### config.mk
export PLATFORM = ihp-sg13g2
export DESIGN_NAME = decode_issue
export DESIGN_NICKNAME = d
export VERILOG_FILES = /design/src/rtl/decode_issue_pkg.sv /design/src/rtl/decode_issue_regfile_scoreboard.sv /design/src/rtl/decode_issue.sv
export SDC_FILE = /design/constraint.sdc
export NUM_CORES = 1
export LEC_CHECK = 0
export BUFFER_PORTS_ARGS = -buffer_cell sg13g2_buf_4
export CAP_MARGIN = 25
export CORE_ASPECT_RATIO = 1.75
export CORE_MARGIN = 22
export CORE_UTILIZATION = 54
export CTS_CLUSTER_SIZE = 7
export DETAILED_ROUTE_END_ITERATION = 8
export PLACE_DENSITY = 0.81
export SYNTH_ARGS = -nofsm -noshare
export SYNTH_HDL_FRONTEND = slang
export SYNTH_HIERARCHICAL = 1
export SYNTH_SLANG_ARGS = --single-unit
### constraint.sdc
create_clock -name clk -period 2.7 [get_ports clk]
set_input_delay 0.405 -clock clk [delete_from_list [all_inputs] [get_ports clk]]
set_output_delay 0.405 -clock clk [all_outputs]
set_load 0.01 [all_outputs]
### src/rtl/decode_issue_pkg.sv
// decode_issue_pkg: ISA opcodes, field positions, flags register and instruction decode helper
package decode_issue_pkg;
  localparam logic [2:0] FLAGS_REG = 3'd7;
  localparam int F_OPC = 12;
  localparam int F_RD = 9;
  localparam int F_RS1 = 6;
  localparam int F_I = 5;
  typedef enum logic [3:0] {
    OP_NOP, OP_ADD, OP_LD, OP_ST, OP_SUB, OP_MUL, OP_CMP,
    OP_MOV, OP_OR, OP_AND, OP_NOT, OP_LSL, OP_LSR
  } opcode_t;
  typedef struct packed {
    logic       valid;
    logic       has_dst;
    logic [2:0] dst;
    logic       use_rs1;
    logic       use_rs2;
    logic       use_rd;
  } dec_t;
  function automatic dec_t decode(input logic [15:0] i);
    dec_t d;
    logic [3:0] op;
    op = i[F_OPC+:4];
    d.valid = op >= OP_ADD && op <= OP_LSR;
    d.has_dst = d.valid && op != OP_ST;
    d.dst = op == OP_CMP ? FLAGS_REG : i[F_RD+:3];
    d.use_rs1 = d.valid && op != OP_MOV;
    d.use_rs2 = d.valid && !i[F_I] && op != OP_NOT;
    d.use_rd = op == OP_ST;
    return d;
  endfunction
endpackage

### src/rtl/decode_issue_regfile_scoreboard.sv
// decode_issue_regfile_scoreboard: register file with write-first read ports and busy-bit scoreboard
module decode_issue_regfile_scoreboard #(
  parameter int NREGS = 8,
  parameter int XLEN = 16
) (
  input  logic             clk,
  input  logic             reset,
  input  logic [2:0]       ra1,
  input  logic [2:0]       ra2,
  input  logic [2:0]       ra3,
  output logic [XLEN-1:0]  rd1,
  output logic [XLEN-1:0]  rd2,
  output logic [XLEN-1:0]  rd3,
  output logic [NREGS-1:0] busy,
  input  logic             set_en,
  input  logic [2:0]       set_rd,
  input  logic             wb_valid,
  input  logic             wb_we,
  input  logic [2:0]       wb_rd,
  input  logic [XLEN-1:0]  wb_data
);
  logic [XLEN-1:0] regs [NREGS];
  logic [NREGS-1:0] busy_q, clr, set;
  logic wr;
  // Same-cycle writeback is visible to reads and to the busy view used for hazards
  always_comb begin
    wr = wb_valid && wb_we;
    clr = wb_valid ? NREGS'(1) << wb_rd : '0;
    set = set_en ? NREGS'(1) << set_rd : '0;
    busy = busy_q & ~clr;
    rd1 = wr && wb_rd == ra1 ? wb_data : regs[ra1];
    rd2 = wr && wb_rd == ra2 ? wb_data : regs[ra2];
    rd3 = wr && wb_rd == ra3 ? wb_data : regs[ra3];
  end
  // Clear on retirement, then set on issue so a new issue wins over a same-register retirement
  always_ff @(posedge clk or posedge reset)
    if (reset) begin
      busy_q <= '0;
      for (int i = 0; i < NREGS; i++) regs[i] <= '0;
    end else begin
      busy_q <= busy | set;
      if (wr) regs[wb_rd] <= wb_data;
    end
endmodule

### src/rtl/decode_issue.sv
// decode_issue: decode, RAW/WAW interlock and issue register feeding the execute ALU
module decode_issue import decode_issue_pkg::*; #(
  parameter int NREGS = 8,
  parameter int XLEN = 16
) (
  input  logic            clk,
  input  logic            reset,
  input  logic [15:0]     instrin,
  input  logic            in_valid,
  output logic            in_ready,
  input  logic            is_branch_takenin,
  input  logic            wb_valid,
  input  logic            wb_we,
  input  logic [2:0]      wb_rd,
  input  logic [XLEN-1:0] wb_data,
  output logic [11:0]     alusignals,
  output logic [XLEN-1:0] op1,
  output logic [XLEN-1:0] op2,
  output logic [4:0]      immx,
  output logic            isimmediate,
  output logic [XLEN-1:0] stdata,
  output logic [15:0]     instrout,
  output logic            out_valid,
  output logic [15:0]     stall_cycles
);
  dec_t dec;
  logic [NREGS-1:0] busy;
  logic [XLEN-1:0] r1, r2, r3;
  logic hazard, issue;
  assign dec = decode(instrin);
  decode_issue_regfile_scoreboard #(.NREGS(NREGS), .XLEN(XLEN)) u_rf (
    .clk(clk), .reset(reset),
    .ra1(instrin[F_RS1+:3]), .ra2(instrin[2:0]), .ra3(instrin[F_RD+:3]),
    .rd1(r1), .rd2(r2), .rd3(r3), .busy(busy),
    .set_en(issue && dec.has_dst), .set_rd(dec.dst),
    .wb_valid(wb_valid), .wb_we(wb_we), .wb_rd(wb_rd), .wb_data(wb_data)
  );
  // Interlock on any busy source or busy destination of the held instruction
  always_comb begin
    hazard = (dec.use_rs1 && busy[instrin[F_RS1+:3]]) || (dec.use_rs2 && busy[instrin[2:0]]) ||
             (dec.use_rd && busy[instrin[F_RD+:3]]) || (dec.has_dst && busy[dec.dst]);
    issue = in_valid && !hazard && !is_branch_takenin && dec.valid;
    in_ready = !hazard && !reset;
  end
  // Output register: issued instruction or an all-zero bubble every cycle
  always_ff @(posedge clk or posedge reset)
    if (reset) begin
      alusignals <= '0;
      op1 <= '0;
      op2 <= '0;
      immx <= '0;
      isimmediate <= 1'b0;
      stdata <= '0;
      instrout <= '0;
      out_valid <= 1'b0;
    end else begin
      alusignals <= issue ? 12'(1) << (instrin[F_OPC+:4] - 4'd1) : '0;
      op1 <= issue ? r1 : '0;
      op2 <= issue ? r2 : '0;
      immx <= issue ? instrin[4:0] : '0;
      isimmediate <= issue && instrin[F_I];
      stdata <= issue && dec.use_rd ? r3 : '0;
      instrout <= issue ? instrin : '0;
      out_valid <= issue;
    end
  // Saturating count of cycles a valid instruction is held by the interlock
  always_ff @(posedge clk or posedge reset)
    if (reset) stall_cycles <= '0;
    else if (in_valid && hazard && stall_cycles != 16'hFFFF) stall_cycles <= stall_cycles + 16'd1;
endmodule

==> results of run 1 <==
## final cells by class
class | count | area [um^2]
fillers | 1897 | 15700
flip-flops and latches | 229 | 11200
multi-input cells | 577 | 10500
repair buffers | 272 | 3040
clock buffers | 49 | 2030
inverters | 24 | 132
clock inverters | 1 | 7.26
## routing by layer
layer,GRT usage [%],vias to the layer above,wire length (um)
Metal3,13.3,332,18900
Metal4,1.20,4,2900
Metal1,-,4135,-
Metal2,25.5,3993,25300
Metal5,0,-,2
## worst max-delay path by stage
stage	startpoint	slack (ps)	cells after the start	end
3_3_place_gp	wb_rd[2]	220	13	stall_cycles[3]
6_report	wb_rd[2]	330	11	in_ready
3_5_place_dp	wb_rd[2]	170	13	stall_cycles[3]
5_1_grt	wb_rd[2]	210	11	in_ready
2_1_floorplan	reset	480	1	alusignals[0]
4_1_cts	wb_rd[2]	340	11	in_ready
## power by group
| part | internal, mW | switching [mW] |
|---|---|---|
| clock network | 2.39 | 1.08 |
| logic | 0.953 | 0.556 |
| registers | 5.28 | 0.328 |
## kinds of logic after synthesis
logic type                share of synthesized area (%)
muxes                                              34.5
AOI/OAI and AO/OA                                  1.66
xor gates and xnor gates                           1.19
and+or+nand+nor                                    7.64
buffers and inverters                              6.69
DFF                                                48.3
## Yosys cell counts
library cell / number
or2_1: 6
buf_1: 26
nand2b_1: 15
and2_1: 64
nor3_2: 3
buf_16: 7
and3_1: 3
a22oi_1: 1
nand3_1: 5
nor2_1: 18
nor4_2: 3
xor2_1: 16
nor3_1: 23
or3_1: 1
nor4_1: 8
inv_1: 24
buf_8: 19
mux2_2: 6
buf_4: 23
a21oi_1: 7
nand4_1: 4
a21o_1: 6
buf_2: 15
xnor2_1: 3
mux4_1: 99
nand3b_1: 3
a221oi_1: 5
and4_1: 2
dfrbpq_1: 229
nand2_1: 17
nand2b_2: 1
nor2b_2: 1
nor2b_1: 7
nor2_2: 4
o21ai_1: 18
mux2_1: 228
## metrics by stage
step / instances / hold WS [ps]
2_1_floorplan: 920 / 274
3_3_place_gp: 1102 / 282
3_5_place_dp: 1102 / 295
4_1_cts: 1152 / 217
5_1_grt: 1152 / 203
6_report: 1152 / 239
## flip-flops by register name, summed over array words and instances (netlist names)
| register | count |
|---|---|
| u_rf/regs | 128 |
| instrout | 16 |
| op1 | 16 |
| op2 | 16 |
| stall_cycles | 16 |
| stdata | 16 |
| alusignals | 12 |
| u_rf/busy_q | 8 |
| out_valid | 1 |
==> results.txt, run 1 <==
Routability Congestion = 0.526
Power Total = 10.6 mW
Share of layout cells above drive strength 1 = 19.3%
Largest net degree at the start of global routing = 9
Layout Nets = 1187
Syn_area_per_cell = 25.3 um^2
Antenna diodes = 0
Area grow syn2layout = 15.7%
Final WS setup = 326 ps
Synthesized cell area = 0.0232 mm^2
Crit end category = output port
WHS Path Cells = 2
Site Rows = 72
Final cycle utilization of the critical path = 87.9%
Worst-margin pin slew = 495 ps
CP Launch Type = input pin
Syn Nets = 961
Pins over their fanout limit = 0
Die height = 318 um
RSZ-0062 raised after global routing = no
Yosys warns = 4
Hold Buf Count CTS = 0
Resize count post-CTS = 0
CP bufs+invs = 3
Io pins = 141
Most common cell after layout, fill and taps aside = dfrbpq_1
Initial antenna violation count = 0
Yosys cell types = 36
Largest cells by area after synthesis = dfrbpq_1 (48%), mux2_1 (18%), mux4_1 (16%), and2_1 (2.5%), buf_8 (1.9%)
Top Family by Delay on Critical Path = compound AO/OA/AOI/OAI gates
First-pass GRT wire length = 69.5 mm
Slew Limit Fails = 0
CP peak stage delay = 260 ps
Sequential share of the synthesized area = 48.3%
Leakage = 1220 nW
Reg2Reg Launch Point = u_rf/busy_q[2]
Clock-pin slew on the worst setup and hold paths = 20 ps
Root Buffer = buf_8
Clock skew = 10.3 ps
Final TNS setup = 0 ps
Worst Path Required = 2300 ps
Leading area contributor after synthesis = dfrbpq_1
Peak VDD IR = 0.00358 V
Port Buffer Count = 140
Clock buffer count from CTS = 42
Clock Path Buffers = 3
Hpwl dp = 35.4 mm
TritonRoute pass-1 iters = 4
Vias/cell = 7.35
Vias in the first global route = 8625
Hold Path Class = input pin to flip-flop
GRT Util Overall = 9.67%
Post-synth top area share = 48.3%
Pwr/cell area = 394 mW/mm^2
Gr ovfl total = 0
Util after Layout = 63.1%
Crit path time final = 2370 ps
Hold Path End = alusignals[1]
CP Data Arrival Time = 1970 ps
HP Start = instrin[15]
Average wire per standard cell = 40.9 um
Die ar. = 0.0639 mm^2
Residual DRC = 0
R2R setup slack = 820 ps
ANT nets after route = 0
R2r worst-path depth = 11
Setup CP Type = input pin to output port
DRC marker count from the first detailed-route iteration = 544
Total routed wirelength = 47.1 mm
Final setup fails = 0
Worst Path Max Fanout = 8
Max H-tree Level = 3
Synth Register Bits = 229
Status = completed
Worst path slowest cell = nand3b_1
Endpoints failing hold = 0
Pre-CTS setup slack = 169 ps
Max Fclk = 421 MHz
Synth Instances = 920
Initial Util = 54.6%
Max cap viols = 0
Slew margin rel. = 80.3%
Crit Reg-Reg Endpoint = stall_cycles[5]
DR vias = 8464
DP Area = 0.0249 mm^2
Setup Buffers After CTS = 0
Core Box Area = 0.0426 mm^2
Die width = 201 um
Tapcell Cnt = 0
Cell area after layout = 0.0269 mm^2
Worst-path cell chain = buf_4 -> nand3b_1 -> o21ai_1 -> inv_1 -> mux4_1 -> nor2_1 -> nor4_1 -> a21oi_1 -> o21ai_1 -> a221oi_1 -> buf_4
CTS sink count = 229
CTS tree = built
Clk Latency, worst-skew pair = 310 ps
Most frequent cells in the layout = dfrbpq_1 (229), mux2_1 (228), buf_4 (142)
No activity file was read; power rests on OpenSTA's default activity.
==> run 2, diff against run 1 <==
--- a/config.mk
+++ b/config.mk
@@ -9,10 +9,10 @@
 export CAP_MARGIN = 25
 export CORE_ASPECT_RATIO = 1.75
 export CORE_MARGIN = 22
-export CORE_UTILIZATION = 54
-export CTS_CLUSTER_SIZE = 7
+export CORE_UTILIZATION = 59
+export CTS_CLUSTER_SIZE = 6
 export DETAILED_ROUTE_END_ITERATION = 8
-export PLACE_DENSITY = 0.81
+export PLACE_DENSITY = 0.84
 export SYNTH_ARGS = -nofsm -noshare
 export SYNTH_HDL_FRONTEND = slang
 export SYNTH_HIERARCHICAL = 1
==> constraint.sdc (replaced) <==
create_clock -name clk -period 2.4 [get_ports clk]
set_input_delay 0.36 -clock clk [delete_from_list [all_inputs] [get_ports clk]]
set_output_delay 0.36 -clock clk [all_outputs]
set_load 0.01 [all_outputs]
==> results.txt, run 2 (same netlist as run 1, synthesis figures left out) <==
Die width = 194 um (was 201 um)
CP Data Arrival Time = 1870 ps (was 1970 ps)
Hold Buf Count CTS = 0 (unchanged)
Final WS setup = 166 ps (was 326 ps)
Worst Path Max Fanout = 8 (unchanged)
Max reg flops = 128 (unchanged)
Setup CP Type = input pin to output port (unchanged)
Peak VDD IR = 0.00402 V (was 0.00358 V)
Most common cell after layout, fill and taps aside = dfrbpq_1 (unchanged)
Root Buffer = buf_8 (unchanged)
ANT nets after route = 0 (unchanged)
Clk Latency, worst-skew pair = 310 ps (about the same)
Reg2Reg Launch Point = u_rf/busy_q[2] (unchanged)
Clock-pin slew on the worst setup and hold paths = 20 ps (about the same)
CP Launch Type = input pin (unchanged)
Final cycle utilization of the critical path = 93.1%
Worst Path Required = 2040 ps (was 2300 ps)
Gr ovfl total = 0 (unchanged)
CTS tree = built (unchanged)
Sw frac = 18.6% (about the same)
Largest reg by FF count = u_rf/regs (unchanged)
Die height = 307 um (was 318 um)
Status = completed (unchanged)
Pre-CTS setup slack = -17.9 ps (was 169 ps)
Cell area after layout = 0.0270 mm^2 (was 0.0269 mm^2)
Most frequent cells in the layout = dfrbpq_1 (229), mux2_1 (228), buf_4 (142) (unchanged)
Site Rows = 69 (was 72)
Max H-tree Level = 3 (unchanged)
Clock skew = 8.17 ps (was 10.3 ps)
Slew margin rel. = 79.8% (was 80.3%)
Layout Nets = 1199 (was 1187)
DRC marker count from the first detailed-route iteration = 632 (was 544)
Clock Path Buffers = 3 (unchanged)
DP Area = 0.0249 mm^2 (about the same)
Residual DRC = 0 (unchanged)
Setup Buffers After CTS = 0 (unchanged)
Leakage = 1010 nW (was 1220 nW)
Util after Layout = 69.0% (was 63.1%)
Crit path time final = 2230 ps
Slew Limit Fails = 0 (unchanged)
Clk pwr share = 32.8% (was 32.7%)
Net Sw Power = 2.22 mW (was 1.97 mW)
Average wire per standard cell = 40.9 um (about the same)
First-pass GRT wire length = 70.2 mm (was 69.5 mm)
RSZ-0062 raised after global routing = no (unchanged)
Largest net degree at the start of global routing = 9 (unchanged)
Clock buffer count from CTS = 48 (was 42)
Tapcell Cnt = 0 (unchanged)
Resize count post-CTS = 0 (unchanged)
Routability Congestion = 0.497 (was 0.526)
HP Start = instrin[4] (was instrin[15])
Crit path from = wb_rd[2] (unchanged)
Port Buffer Count = 140 (unchanged)
Area grow syn2layout = 16.0% (was 15.7%)
Hold Path Class = input pin to flip-flop (unchanged)
Endpoints failing hold = 0 (unchanged)
Die ar. = 0.0595 mm^2 (was 0.0639 mm^2)
Fill count = 1555 (was 1897)
Worst-margin pin slew = 505 ps (was 495 ps)
Hpwl dp = 34.9 mm (was 35.4 mm)
Core Box Area = 0.0391 mm^2 (was 0.0426 mm^2)
Worst path slowest cell = nand3b_1 (unchanged)
Vias in the first global route = 8658 (was 8625)
Internal power = 9.71 mW (was 8.62 mW)
GRT Util Overall = 10.5% (was 9.67%)
Max Fclk = 448 MHz
Final TNS setup = 0 ps (unchanged)
CP peak stage delay = 230 ps (was 260 ps)
Share of layout cells above drive strength 1 = 19.7% (was 19.3%)
Final cell count without fillers = 1159 (was 1152)
Max cap viols = 0 (unchanged)
DR vias = 8683 (was 8464)
Pins over their fanout limit = 0 (unchanged)
Final setup fails = 0 (unchanged)
Total routed wirelength = 47.4 mm (was 47.1 mm)
Initial Util = 59.5% (was 54.6%)
Io pins = 141 (unchanged)
CTS sink count = 229 (unchanged)
Crit end category = output port (unchanged)
Antenna diodes = 0 (unchanged)
Logic pwr share = 14.2% (about the same)
Initial antenna violation count = 0 (unchanged)
Sequential share of power = 53.0% (about the same)
Dpl cells = 1108 (was 1102)
Vias/cell = 7.49 (was 7.35)
TritonRoute pass-1 iters = 5 (was 4)
Pwr/cell area = 443 mW/mm^2 (was 394 mW/mm^2)
Worst-path cell chain = buf_4 -> nand3b_1 -> o21ai_1 -> inv_1 -> mux2_1 -> a221oi_1 -> a21o_1 -> o21ai_1 -> a221oi_1 -> buf_4 (was buf_4 -> nand3b_1 -> o21ai_1 -> inv_1 -> mux4_1 -> nor2_1 -> nor4_1 -> a21oi_1 -> o21ai_1 -> a221oi_1 -> buf_4)
-- run 2: cell types whose count changed in the layout (fill, tap and decap cells not counted), sizes merged --
| cell | delta |
|---|---|
| buf | +6 |
| inv | +1 |
-- run 2: cell type report --
cell class	instances	area [um^2]	area share (%)
Inverter	24	132	0.491
Clock buffer	49	2030	7.52
Multi-Input combinational cell	577	10500	38.8
Sequential cell	229	11200	41.6
Clock inverter	2	16.3	0.0606
Timing Repair Buffer	278	3090	11.5
-- run 2: worst max-delay path, delay by kind of cell --
| kind | cells | cell delay, ps |
|---|---|---|
| AO/OA/AOI/OAI | 5 | 800 |
| buffers and inverters | 3 | 340 |
| AND/OR/NAND/NOR | 1 | 230 |
| multiplexers | 1 | 130 |
-- run 2: path summary, 6_finish.rpt --
| kind | end | slack (ps) | cells after the start |
|---|---|---|---|
| min | instrout[4] | 220 | 2 |
| min reg2reg | stall_cycles[3] | 300 | 1 |
| min in group asynchronous | u_rf/busy_q[7] | 350 | 2 |
| max reg2reg | stall_cycles[7] | 470 | 11 |
| max in group asynchronous | u_rf/regs[36] | 1310 | 5 |
| max | in_ready | 170 | 10 |
-- run 2: metal layers --
metal | global-route usage [%] | up-vias | wire, um
Metal5 | 0 | - | 18
Metal3 | 14.6 | 325 | 19100
Metal2 | 28.1 | 4199 | 25700
Metal1 | - | 4153 | -
Metal4 | 0.728 | 6 | 2510
-- run 2: stage by stage --
step | total power, mW | hold WS [ps]
after floorplan | 7.54 | 274
after global placement | 7.95 | 280
after detailed placement | 8.01 | 292
after CTS | 11.9 | 195
after global routing | 12.2 | 185
final | 11.9 | 220
-- run 2: power groups by stage --
stage | clock [mW] | sequential, mW | combinational, mW
finish | 3.91 | 6.32 | 1.70
global route | 4.06 | 6.37 | 1.81
CTS | 3.92 | 6.31 | 1.69
detailed placement | 0 | 6.34 | 1.67
global placement | 0 | 6.30 | 1.64
floorplan | 0 | 6.24 | 1.29
